`src/rtl/crossing_pkg.sv`:
```
// Shared state codes, lamp patterns and lamp bit positions for the crossing controller.
package crossing_pkg;

   typedef enum logic [2:0] {
      ST_RGREEN   = 3'd0,
      ST_AMBER    = 3'd1,
      ST_ALLRED   = 3'd2,
      ST_WALK     = 3'd3,
      ST_FLASH    = 3'd4,
      ST_REDAMBER = 3'd5
   } state_e;

   localparam int unsigned LAMP_ROAD_RED   = 4;
   localparam int unsigned LAMP_ROAD_AMBER = 3;
   localparam int unsigned LAMP_ROAD_GREEN = 2;
   localparam int unsigned LAMP_CROSS_STOP = 1;
   localparam int unsigned LAMP_CROSS_GO   = 0;

   localparam logic [4:0] LS_RGREEN   = 5'b00110;
   localparam logic [4:0] LS_AMBER    = 5'b01010;
   localparam logic [4:0] LS_ALLRED   = 5'b10010;
   localparam logic [4:0] LS_WALK     = 5'b10001;
   localparam logic [4:0] LS_FLASH    = 5'b10001;
   localparam logic [4:0] LS_REDAMBER = 5'b11010;

endpackage

```
`src/rtl/phase_timer.sv`:
```
// Generic phase down-counter: load on demand, otherwise decrement and hold at zero.
module phase_timer #(
   parameter int               CNT_W   = 8,
   parameter logic [CNT_W-1:0] RST_VAL = {CNT_W{1'b0}}
) (
   input  logic             clock,
   input  logic             reset,
   input  logic             load_i,
   input  logic [CNT_W-1:0] load_val_i,
   output logic [CNT_W-1:0] count_d_o,
   output logic             zero_o
);

   logic [CNT_W-1:0] count_q;
   logic [CNT_W-1:0] count_d;

   // next count: load wins, else saturating decrement
   always_comb begin
      count_d = count_q;
      if (load_i) begin
         count_d = load_val_i;
      end else if (count_q != {CNT_W{1'b0}}) begin
         count_d = count_q - {{(CNT_W-1){1'b0}}, 1'b1};
      end else begin
         count_d = count_q;
      end
   end

   // counter register
   always_ff @(posedge clock) begin
      if (reset) begin
         count_q <= RST_VAL;
      end else begin
         count_q <= count_d;
      end
   end

   assign count_d_o = count_d;
   assign zero_o    = (count_q == {CNT_W{1'b0}});

endmodule

```
`src/rtl/crossing_controller.sv`:
```
// Timed-phase pedestrian/cyclist crossing controller with latched request and WAIT lamp.
// Define CROSS_FLASH_EN to make the go lamp blink during the FLASH phase.
module crossing_controller
   import crossing_pkg::*;
#(
   parameter int NREQ        = 2,
   parameter int CNT_W       = 8,
   parameter int T_GREEN_MIN = 8,
   parameter int T_AMBER     = 3,
   parameter int T_ALLRED    = 2,
   parameter int T_WALK      = 6,
   parameter int T_FLASH     = 4,
   parameter int T_REDAMBER  = 2
) (
   input  logic            clock,
   input  logic            reset,
   input  logic [NREQ-1:0] start,
   output logic [4:0]      lightseq,
   output logic            wait_lamp,
   output logic [2:0]      phase
);

   localparam logic [CNT_W-1:0] LD_GREEN    = CNT_W'(T_GREEN_MIN - 1);
   localparam logic [CNT_W-1:0] LD_AMBER    = CNT_W'(T_AMBER - 1);
   localparam logic [CNT_W-1:0] LD_ALLRED   = CNT_W'(T_ALLRED - 1);
   localparam logic [CNT_W-1:0] LD_WALK     = CNT_W'(T_WALK - 1);
   localparam logic [CNT_W-1:0] LD_FLASH    = CNT_W'(T_FLASH - 1);
   localparam logic [CNT_W-1:0] LD_REDAMBER = CNT_W'(T_REDAMBER - 1);

   state_e           state_q;
   state_e           state_d;
   logic             pending_q;
   logic             pending_d;
   logic [4:0]       lightseq_q;
   logic [4:0]       lightseq_d;
   logic             load_s;
   logic [CNT_W-1:0] load_val_s;
   logic [CNT_W-1:0] cnt_next_s;
   logic             zero_s;
   logic             req_s;
   logic             unused_cnt_s;

   assign req_s = |start;

   phase_timer #(
      .CNT_W   (CNT_W),
      .RST_VAL (LD_GREEN)
   ) u_timer (
      .clock      (clock),
      .reset      (reset),
      .load_i     (load_s),
      .load_val_i (load_val_s),
      .count_d_o  (cnt_next_s),
      .zero_o     (zero_s)
   );

   // phase sequencing; every state entry reloads the timer with that phase's length
   always_comb begin
      state_d    = state_q;
      load_s     = 1'b0;
      load_val_s = LD_GREEN;
      case (state_q)
         ST_RGREEN: begin
            if (zero_s && (pending_q || req_s)) begin
               state_d    = ST_AMBER;
               load_s     = 1'b1;
               load_val_s = LD_AMBER;
            end else begin
               state_d = ST_RGREEN;
            end
         end
         ST_AMBER: begin
            if (zero_s) begin
               state_d    = ST_ALLRED;
               load_s     = 1'b1;
               load_val_s = LD_ALLRED;
            end else begin
               state_d = ST_AMBER;
            end
         end
         ST_ALLRED: begin
            if (zero_s) begin
               state_d    = ST_WALK;
               load_s     = 1'b1;
               load_val_s = LD_WALK;
            end else begin
               state_d = ST_ALLRED;
            end
         end
         ST_WALK: begin
            if (zero_s) begin
               state_d    = ST_FLASH;
               load_s     = 1'b1;
               load_val_s = LD_FLASH;
            end else begin
               state_d = ST_WALK;
            end
         end
         ST_FLASH: begin
            if (zero_s) begin
               state_d    = ST_REDAMBER;
               load_s     = 1'b1;
               load_val_s = LD_REDAMBER;
            end else begin
               state_d = ST_FLASH;
            end
         end
         ST_REDAMBER: begin
            if (zero_s) begin
               state_d    = ST_RGREEN;
               load_s     = 1'b1;
               load_val_s = LD_GREEN;
            end else begin
               state_d = ST_REDAMBER;
            end
         end
         default: begin
            state_d    = ST_RGREEN;
            load_s     = 1'b1;
            load_val_s = LD_GREEN;
         end
      endcase
   end

   // a press in the cycle that enters WALK is already being served
   always_comb begin
      if ((state_d == ST_WALK) && (state_q != ST_WALK)) begin
         pending_d = 1'b0;
      end else if (req_s) begin
         pending_d = 1'b1;
      end else begin
         pending_d = pending_q;
      end
   end

   // lamp pattern for the upcoming state, registered so the lamps change with the phase
   always_comb begin
      lightseq_d = LS_ALLRED;
      case (state_d)
         ST_RGREEN:   lightseq_d = LS_RGREEN;
         ST_AMBER:    lightseq_d = LS_AMBER;
         ST_ALLRED:   lightseq_d = LS_ALLRED;
         ST_WALK:     lightseq_d = LS_WALK;
         ST_FLASH: begin
            lightseq_d = LS_FLASH;
`ifdef CROSS_FLASH_EN
            lightseq_d[LAMP_CROSS_GO]   = cnt_next_s[0];
            lightseq_d[LAMP_CROSS_STOP] = 1'b0;
`endif
         end
         ST_REDAMBER: lightseq_d = LS_REDAMBER;
         default:     lightseq_d = LS_ALLRED;
      endcase
   end

`ifdef CROSS_FLASH_EN
   assign unused_cnt_s = ^cnt_next_s[CNT_W-1:1];
`else
   assign unused_cnt_s = ^cnt_next_s;
`endif

   // state, request flag and lamp registers
   always_ff @(posedge clock) begin
      if (reset) begin
         state_q    <= ST_RGREEN;
         pending_q  <= 1'b0;
         lightseq_q <= LS_RGREEN;
      end else begin
         state_q    <= state_d;
         pending_q  <= pending_d;
         lightseq_q <= lightseq_d;
      end
   end

   assign lightseq  = lightseq_q;
   assign wait_lamp = pending_q;
   assign phase     = state_q;

endmodule

```
`config.mk`:
```
export PLATFORM = asap7
export DESIGN_NAME = crossing_controller
export DESIGN_NICKNAME = d
export VERILOG_FILES = /design/src/rtl/crossing_pkg.sv /design/src/rtl/phase_timer.sv /design/src/rtl/crossing_controller.sv
export SDC_FILE = /design/constraint.sdc
export NUM_CORES = 1
export LEC_CHECK = 0
export BUFFER_PORTS_ARGS = -buffer_cell BUFx3_ASAP7_75t_R
export CORE_ASPECT_RATIO = 1.2
export CORE_MARGIN = 2
export CORE_UTILIZATION = 50
export CORNER = TC
export CTS_BUF_LIST = BUFx16f_ASAP7_75t_R
export DETAILED_ROUTE_END_ITERATION = 7
export PLACE_DENSITY = 0.72
export SLEW_MARGIN = 20
export SYNTH_ARGS = -nofsm -noshare
export SYNTH_HDL_FRONTEND = slang
export SYNTH_SLANG_ARGS = --single-unit
```
`constraint.sdc`:
```
# times in ps, capacitances in fF
create_clock -name clock -period 310 [get_ports clock]
set_clock_uncertainty 15 [all_clocks]
set_input_delay 46.5 -clock clock [delete_from_list [all_inputs] [get_ports clock]]
set_output_delay 46.5 -clock clock [all_outputs]
set_load 2 [all_outputs]
```
Yosys cells after proc, flatten, opt, wreduce, memory -nomap -nowiden --
Cells that the tools add are included.
Storage, ports and cells: bits in registers 17, bits of input ports 4, output and inout port bits 9, logic and storage cells 46
Operators by class: $add $sub $neg 1, eq/ne operators 10, muxes and demuxes 18, reductions and logical operators 13
Operators with widths (count):
- $pmux W8 S4 | 1
- $pmux W5 S4 | 1
- $pmux W3 S6 | 1
- $mux W8 | 2
- $mux W3 | 5
- $eq A3 B3 Y1 const B | 4
- $eq A3 B2 Y1 const B | 3
- $logic_not A8 Y1 | 1
- $reduce_bool A8 Y1 | 1
- $reduce_or A2 Y1 | 4
- $sub A8 B1 Y8 const B | 1
- $eq A3 B1 Y1 const B | 2
- $logic_not A3 Y1 | 2
- $mux W1 | 5
- $reduce_or A5 Y1 | 1
- $mux W2 | 2
- $ne A3 B2 Y1 const B | 1
- $logic_and A1 B1 Y1 | 2
- $pmux W1 S2 | 1
- $reduce_bool A2 Y1 | 1
- $logic_or A1 B1 Y1 | 1

Depth between registers and ports, before layout --
Gate-level depths: netlist of run 1.
depth in word-level cells 8, mapped depth 6, gate-level depth less buffers 4

Hierarchy --
A second synthesis of run 1 with hierarchy kept.
Unflattened totals: cell total of the unflattened synthesis 119, area, all modules 16.111 sq um
By module, submodules not included:
- phase_timer | times used 1, cells an instance 55, area each 8.325 sq um, seq. area each 2.333 sq um
- crossing_controller | times used 1, cells an instance 64, area each 7.786 sq um, seq. area each 2.624 sq um

Worst setup path before layout of run 1 --
OpenSTA, ideal clock, no wires.
path kind register to register, start register u_timer.count_q[4], end register u_timer.count_q[4], library setup time 14.6 ps, data arrival time 213.6 ps, data required time 280.4 ps, setup slack 66.8 ps, cell stages (with the launch flop) 6, buffers on the path 1, period minus slack after synthesis 243.2 ps, cells stage by stage DFFHQNx1 AND4x1 BUFx6f AOI211x1 XNOR2x2 AND2x4
On the way: word-level cells in the longest chain between the ends 5, elaborated cells between the ends (all ways) 10, classes of those cells add/sub: 1; mux: 5; reduce/logical: 4
Ends and longest elaborated chain:
- start, declared | line phase_timer.sv:14 | logic [CNT_W-1:0] count_q;
- start signal, assigned | line phase_timer.sv:34 | count_q <= count_d;
- parallel branches: the longest is 5 deep, another holds $sub A8 B1 Y8
Parallel ways; which one is timed is not known. The select of a mux whose other input is x is not followed. A chain may end at the register's enable or synchronous reset.

Worst setup path after layout of run 1 --
Same ends and word-level chain as after synthesis.

==> results of run 1 <==
-- cell usage in the layout, fill, tap and decap left out --
| cell type | n |
|---|---|
| AND2x2 | 10 |
| AND2x4 | 1 |
| AND3x1 | 3 |
| AND4x1 | 2 |
| AND4x2 | 1 |
| AND5x1 | 1 |
| AO21x1 | 6 |
| AO31x2 | 1 |
| AO32x1 | 1 |
| AOI211x1 | 3 |
| AOI21x1 | 6 |
| AOI22x1 | 1 |
| BUFx16f | 3 |
| BUFx3 | 13 |
| DFFHQNx1 | 17 |
| INVx1 | 12 |
| INVx2 | 2 |
| NAND2x1 | 5 |
| NAND2x2 | 1 |
| NAND3x1 | 1 |
| NOR2x1 | 7 |
| OA211x2 | 2 |
| OA21x2 | 4 |
| OA22x2 | 1 |
| OR2x2 | 4 |
| OR3x1 | 2 |
| OR4x1 | 2 |
| OR5x1 | 1 |
| XNOR2x2 | 1 |
-- worst max-delay path, stage by stage, from the launching register on --
cell,delay (ps)
DFFHQNx1,64
AND4x1,69
AOI211x1,54
XNOR2x2,43
AND2x4,18
-- sequential cells by signal (all words and copies together), names as in the netlist --
| name | cells |
|---|---|
| u_timer.count_q | 8 |
| wait_lamp | 1 |
| lightseq | 5 |
| phase | 3 |
-- worst paths after layout --
path,slack (ps),startpoint,cells after the start,endpoint
max,35,u_timer.count_q[4],4,u_timer.count_q[4]
min,13,reset,2,phase[2]
max reg2reg,35,u_timer.count_q[4],4,u_timer.count_q[4]
min reg2reg,56,u_timer.count_q[7],2,u_timer.count_q[7]
-- final cells by class --
type | count | area, µm²
multi-input cells | 67 | 7.12
flip-flops and latches | 17 | 4.96
inverters | 13 | 0.598
repair buffers | 13 | 1.14
clock buffers | 3 | 0.962
clock inverters | 1 | 0.0437
well taps | 40 | 1.17
fillers | 135 | 9.10
-- where the power goes --
part           leakage, nW  total, mW  internal, mW  switching [mW]
registers             3.72     0.0688        0.0673         0.00146
logic                 10.8     0.0100       0.00481         0.00519
clock network         1.56     0.0933        0.0675          0.0258
-- metal layers --
layer | global-route usage | part of all wire | vias up
M4 | 0.0225 | 0.10 | 7
M2 | 0.0619 | 0.38 | 462
M6 | 0 | 0 | 0
M1 | - | - | 368
M5 | 0.0146 | 0.032 | 0
M7 | 0 | 0 | -
M3 | 0.0632 | 0.48 | 31
-- kinds of logic after synthesis --
group	synth area share
simple gates	0.295
buf+inv	0.0911
flops	0.373
compound gates	0.228
xor+xnor	0.0121
-- per-stage QoR --
step	power (mW)	utilization	area, µm²	worst slack, ps
2_1_floorplan	0.0782	-	13.3	66.8
3_3_place_gp	0.0800	0.597	15.0	39.5
3_5_place_dp	0.0801	0.597	15.0	34.1
4_1_cts	0.173	0.637	16.0	34.9
5_1_grt	0.177	0.637	16.0	27.5
6_report	0.172	0.637	16.0	34.7
==> flow_summary.yaml, run 1 <==
synth:
  synthArstFlopShare: 0
  syn_avg_cell_area_um2: 0.129
  synthCells: 103
  ys.flop_type: "DFFHQNx1"
  yosysMostFrequentCell: "DFFHQNx1"
  synth.largest_area_cell: "DFFHQNx1"
  ys_ff_latch: 17
  yosysUniqueCellTypes: 30
  yosys-top-cells-area: "DFFHQNx1, AND2x2, AOI21x1"
  synth-warning-count: 1
  syn_area_um2: 13.3
  yosysSeqAreaShare: 0.373
  synth_common_cells: "DFFHQNx1, INVx1, AND2x2"
  synthDominantCellAreaShare: 0.373
  synth_nets: 107
timing:
  max_freq_mhz: 3630
  slew_headroom: 0.743
  rsz0062_at_grt: "no"
  hold_viol: 0
  tightest_slew_ps: 82.2
  fin_setup_tns_ps: 0
  hold_slack_ps: 12.9
  drv_slew: 0
  fin_crit_ps: 275
  fin_crit_sh: 0.888
  setup_violations: 0
layout:
  area_growth_pct: 20.3
  final_cells: 154
  fin_nets: 119
  diodes: 0
  drive_gt1_frac: 0.386
pwr:
  p_leak_nw: 16.1
  power_density_nw_per_um2: 10800
  ir_worst_vdd_uv: 5930
critical_path:
  start_kind: "flop"
  endpoint_kind: "flop"
  crit_fanout: 9
  arrival_ps: 285
  worst_ep_required_time_ps: 320
  critPathKind: "reg2reg"
clocking:
  clock-root-buffer: "BUFx16f"
  cts_setup_buffers: 0
  insertion_delay_ps: 36
  cts_tree: "built"
  cts.sinks: 17
  htreeDepth: 1
  cts_hold_buf: 0
  cts_max_path_buffers: 2
  numCtsBuffers: 3
  ctsResizeCount: 0
  clkTransAtPathRegs_ps: 9
status:
  status: "finished clean"
floorplan:
  die_x_um: 8.71
  core_area_um2: 25.1
  row_count: 20
  die_area_um2: 84.0
  initial_core_util: 0.530
  die_y_um: 9.65
  ios: 13
detailed_routing:
  drc: 0
  m2_length_um: 84
  vias: 868
  postRouteAntennaNets: 0
  wl_m3_um: 105
  wl_per_cell_um: 1.42
  dr.pass1.iters: 2
  wl_m4_um: 22
  vias_per_cell: 5.64
  wl_um: 219
  drt_iter0_drc: 12
global_route:
  overflow: 0
  grt_max_degree: 12
  track_usage: 0.0331
  grt_pass1_wl_um: 352
  grt_pass1_vias: 766
place:
  gp_congestion: 0.516
  dp.cells: 150
  io_buffer_count: 12
  hpwl_um: 170
min_path:
  hold_path.class: "in2reg"
job:
  cap_violations: 0
Note: power is estimated with default switching activity, not from simulation.
==> run 2: changes to the inputs <==
--- a/config.mk
+++ b/config.mk
@@ -12,3 +12,2 @@
 export CORNER = TC
-export CTS_BUF_LIST = BUFx16f_ASAP7_75t_R
 export DETAILED_ROUTE_END_ITERATION = 7
==> constraint.sdc (replaced) <==
# times in ps, capacitances in fF
create_clock -name clock -period 310 [get_ports clock]
set_clock_uncertainty 15 [all_clocks]
set_input_delay 62 -clock clock [delete_from_list [all_inputs] [get_ports clock]]
set_output_delay 62 -clock clock [all_outputs]
set_load 2 [all_outputs]
==> run 2 against run 1 <==
Effect of this change:
- sequential cell count did not move
- critical path depth stayed put
- register-to-register slack lost 3 ps
- combinational power hardly changed
- fmax down 1.2%
- highest routed layer unchanged
- first-iteration DRC count increased by 140%
- critical path type unchanged
- total power decreased by 36%
- clock power down 64%
- core utilization decreased by 2.8 points
- count of clock-buffer cells in the layout rose by 1
==> flow_summary.yaml, run 2 (synthesis results as in run 1) <==
layout:
  drive_gt1_frac: 0.395
  area_growth_pct: 14.9
  largest_reg_flops: 8
  fin_nets: 119
  final_cell_mix: "DFFHQNx1, BUFx3, INVx1, AND2x2, NOR2x1"
  multi_input_area_um2: 7.12
  layout_commonest_cell: "DFFHQNx1"
  diodes: 0
  final_cells: 154
  regArea_um2: 4.96
  largest-register: "u_timer.count_q"
  fillers: 140
global_route:
  overflow: 0
  grt_pass1_wl_um: 346
  grt_pass1_vias: 774
  track_usage: 0.0317
  grt_max_degree: 12
pwr:
  power_density_nw_per_um2: 7240
  internal-power_mw: 0.0838
  p_sw_frac: 0.242
  ir_worst_vdd_uv: 2670
  power_frac_comb: 0.090
  p_leak_nw: 14.8
  p_seq_frac: 0.609
  p_clk_frac: 0.301
  p_switching_mw: 0.0267
detailed_routing:
  postRouteAntennaNets: 0
  wl_per_cell_um: 1.38
  dr.pass1.iters: 2
  drt_iter0_drc: 29
  wl_m3_um: 98
  vias: 875
  top_layer: "M5"
  wl_m4_um: 26
  drc: 0
  vias_per_cell: 5.68
  m2_length_um: 81
  wl_um: 213
critical_path:
  crit_fanout: 9
  worst_ep_required_time_ps: 333
  critPathKind: "reg2reg"
  slowest_delay_ps: 71
  r2r_cells: 4
  cp_slowest_cell: "DFFHQNx1"
  endpoint_kind: "flop"
  worstReg2RegEnd: "u_timer.count_q[4]"
  rr_startpoint: "u_timer.count_q[4]"
  arrival_ps: 301
  start_kind: "flop"
  crit_path_cell_trace: "AND4x1 -> AOI211x1 -> XNOR2x2 -> AND2x4"
  reg2reg_slack_ps: 31
timing:
  setup_violations: 0
  rsz0062_at_grt: "no"
  hold_viol: 0
  fin_crit_sh: 0.899
  max_freq_mhz: 3590
  slew_headroom: 0.742
  fin_setup_tns_ps: 0
  drv_slew: 0
  tightest_slew_ps: 82.6
  hold_slack_ps: 14.9
  fin_crit_ps: 279
floorplan:
  die_area_um2: 84.0
  die_x_um: 8.71
  ios: 13
  die_y_um: 9.65
  core_area_um2: 25.1
  row_count: 20
  initial_core_util: 0.530
clocking:
  clkTransAtPathRegs_ps: 30
  htreeDepth: 1
  cts_hold_buf: 0
  ctsResizeCount: 0
  insertion_delay_ps: 45
  cts_setup_buffers: 0
  numCtsBuffers: 3
  cts_max_path_buffers: 2
  clock-root-buffer: "BUFx2"
  cts.sinks: 17
  cts_tree: "built"
job:
  cap_violations: 0
place:
  io_buffer_count: 12
  hpwl_um: 170
  dp.cells: 150
  gp_congestion: 0.516
min_path:
  whs_path_depth: 2
  hp-start: "reset"
  holdPathEnd: "phase[2]"
  hold_path.class: "in2reg"
status:
  status: "finished clean"
[run 2: changes by cell type in the layout (fill, tap and decap cells not counted)]
cell	before	now
INVx1	12	11
BUFx16f	3	0
BUFx2	0	4
[run 2: area by class of cell]
cell class,instances,area share
Multi-Input combinational cell,67,0.466
Sequential cell,17,0.325
Tap cell,40,0.0764
Timing Repair Buffer,13,0.0745
Inverter,13,0.0392
Clock buffer,4,0.0191
[run 2: worst max path at each step]
| stage | from | end | slack (ps) | cells past startpoint |
|---|---|---|---|---|
| floorplan | u_timer.count_q[4] | u_timer.count_q[4] | 67 | 5 |
| global route | u_timer.count_q[4] | u_timer.count_q[4] | 24 | 4 |
| detailed placement | u_timer.count_q[4] | u_timer.count_q[4] | 34 | 4 |
| CTS | u_timer.count_q[4] | u_timer.count_q[4] | 32 | 4 |
| global placement | u_timer.count_q[4] | u_timer.count_q[4] | 39 | 4 |
| finish | u_timer.count_q[4] | u_timer.count_q[4] | 31 | 4 |
[run 2: through the flow]
step | total power [mW] | util | worst slack [ps] | cell area [µm²]
after global placement | 0.0800 | 0.597 | 39.5 | 15.0
after detailed placement | 0.0801 | 0.597 | 34.1 | 15.0
final | 0.111 | 0.609 | 31.4 | 15.3
after global routing | 0.113 | 0.609 | 24.3 | 15.3
after CTS | 0.111 | 0.609 | 31.9 | 15.3
after floorplan | 0.0782 | - | 66.8 | 13.3
[run 2: critical path: cells and delay by family, from the launching register on]
family | cells | cell delay [ps]
AOI/OAI and AO/OA | 1 | 54
and+or+nand+nor | 2 | 88
DFF | 1 | 71
xor gates and xnor gates | 1 | 43
[run 2: routing by layer]
metal,vias to the layer above,global-route usage
M1,368,-
M2,460,0.0607
M3,39,0.0609
M4,8,0.0206
M5,0,0.0131
M6,0,0
M7,-,0
[run 2: power groups by stage]
stage / Clock [mW] / Combinational, mW / Sequential (mW)
2_1_floorplan: 0 / 0.00839 / 0.0699
3_3_place_gp: 0 / 0.00991 / 0.0701
3_5_place_dp: 0 / 0.00999 / 0.0701
4_1_cts: 0.0338 / 0.0100 / 0.0673
5_1_grt: 0.0357 / 0.0104 / 0.0674
6_report: 0.0332 / 0.00999 / 0.0673
==> run 3: changes to the inputs <==
BUFFER_PORTS_ARGS = unset   (was -buffer_cell BUFx3_ASAP7_75t_R)
DONT_BUFFER_PORTS = 1   (was unset)
PLACE_DENSITY = 0.68   (was 0.72)
==> run 3 against run 2 <==
Effect of this change:
- critical path depth unchanged
- register-to-register slack about the same
- critical endpoint unchanged
- largest power group unchanged
- final cell count decreased by 7.1%
- largest cell class unchanged
- via count decreased by 6.6%
- worst hold slack got worse by 13 ps
- combinational power decreased by 16%
- wire length increased by 0.94%
==> flow_summary.yaml, run 3 (synthesis results as in run 1) <==
pwr:
  power_density_nw_per_um2: 8350
  total_power_mw: 0.120
  ir_worst_vdd_uv: 2750
  p_leak_nw: 13.1
detailed_routing:
  drt_iter0_drc: 10
  vias_per_cell: 5.71
  vias: 817
  drc: 0
  wl_per_cell_um: 1.50
  postRouteAntennaNets: 0
  wl_um: 215
  dr.pass1.iters: 3
floorplan:
  initial_core_util: 0.530
  ios: 13
  core_area_um2: 25.1
  die_x_um: 8.71
  die_y_um: 9.65
  die_area_um2: 84.0
  row_count: 20
place:
  placedInstanceArea_um2: 13.9
  hpwl_um: 168
  pre_cts_slack_ps: 34.2
  io_buffer_count: 0
  gp_congestion: 0.491
  dp.cells: 138
timing:
  drv_slew: 0
  fin_crit_sh: 0.896
  fin_crit_ps: 278
  rsz0062_at_grt: "no"
  fin_setup_tns_ps: 0
  slew_headroom: 0.730
  hold_viol: 0
  layout_setup_ws_ps: 32.2
  max_freq_mhz: 3600
  tightest_slew_ps: 86.3
  setup_violations: 0
clocking:
  clkTransAtPathRegs_ps: 31
  htreeDepth: 1
  ctsResizeCount: 0
  cts_max_path_buffers: 2
  cts_setup_buffers: 0
  clock-root-buffer: "BUFx2"
  insertion_delay_ps: 45
  cts_tree: "built"
  cts.sinks: 17
  numCtsBuffers: 3
critical_path:
  crit_path_cell_trace: "AND4x1 -> AOI211x1 -> XNOR2x2 -> AND2x4"
  start_kind: "flop"
  cp_slowest_cell: "AND4x1"
  reg2reg_slack_ps: 32
  critPathLaunch: "u_timer.count_q[4]"
  r2r_cells: 4
  worstSetupEndpoint: "u_timer.count_q[4]"
  arrival_ps: 300
  worstReg2RegEnd: "u_timer.count_q[4]"
  slowest_delay_ps: 71
  crit_fanout: 9
  rr_startpoint: "u_timer.count_q[4]"
  worst_ep_required_time_ps: 332
  endpoint_kind: "flop"
  critPathKind: "reg2reg"
global_route:
  track_usage: 0.0319
  grt_max_degree: 12
  overflow: 0
  grt_pass1_wl_um: 348
  grt_pass1_vias: 785
layout:
  largest_reg_flops: 8
  area_growth_pct: 8.56
  diodes: 0
  final_cell_mix: "DFFHQNx1, INVx1, AND2x2, NOR2x1"
  layout_commonest_cell: "DFFHQNx1"
  fillers: 136
  final_cells: 143
  drive_gt1_frac: 0.330
  fin_nets: 108
  largest-register: "u_timer.count_q"
  design_area_um2: 14.4
min_path:
  hold_path.class: "in2reg"
status:
  status: "finished clean"
job:
  cap_violations: 0
## run 3: cell types whose count changed in the layout (fill, tap and decap cells not counted)
cell,before,now
BUFx3,13,1
BUFx10,0,1
## run 3: worst min path at each step
stage                                   from            endpoint  slack (ps)  cells after the start
after detailed placement               reset            phase[2]          43                      1
after global routing                   reset           wait_lamp         0.5                      2
final                                  reset           wait_lamp           2                      2
after CTS                              reset           wait_lamp           1                      2
after global placement                 reset            phase[2]          43                      1
after floorplan           u_timer.count_q[7]  u_timer.count_q[7]          50                      2
## run 3: per-layer routing
layer  wire length (µm)  track usage
M5                    7      0.00908
M4                   25       0.0172
M7                    0            0
M3                   98       0.0632
M2                   84       0.0654
M6                    0            0
## run 3: what timing repair did
item / CTS / global route
endpoints found under the hold margin: 2 / 0
hold buffers: 1 / 0
endpoints found under the setup margin: 0 / 0
## run 3: through the flow
step / util / hold slack [ps]
after detailed placement: 0.555 / 42.8
after global placement: 0.555 / 42.8
after floorplan: - / 50.5
after global routing: 0.575 / 0.459
final: 0.575 / 2.36
after CTS: 0.575 / 1.16
## run 3: power breakdown
part           total, mW  internal [mW]  switching (mW)
logic            0.00843        0.00387         0.00455
registers         0.0673         0.0658         0.00144
clock network     0.0447         0.0235          0.0212
## run 3: area by class of cell
type,count,area [µm²],area share
multi-input cells,67,7.12,0.493
flip-flops and latches,17,4.96,0.344
inverters,13,0.598,0.0415
well taps,40,1.17,0.0809
clock buffers,4,0.423,0.0293
repair buffers,2,0.160,0.0111
## run 3: critical path: cells and delay by family (launching register included)
| kind | cells | cell delay [ps] |
|---|---|---|
| and+or+nand+nor | 2 | 89 |
| xor gates and xnor gates | 1 | 42 |
| AOI/OAI and AO/OA | 1 | 53 |
| DFF | 1 | 70 |
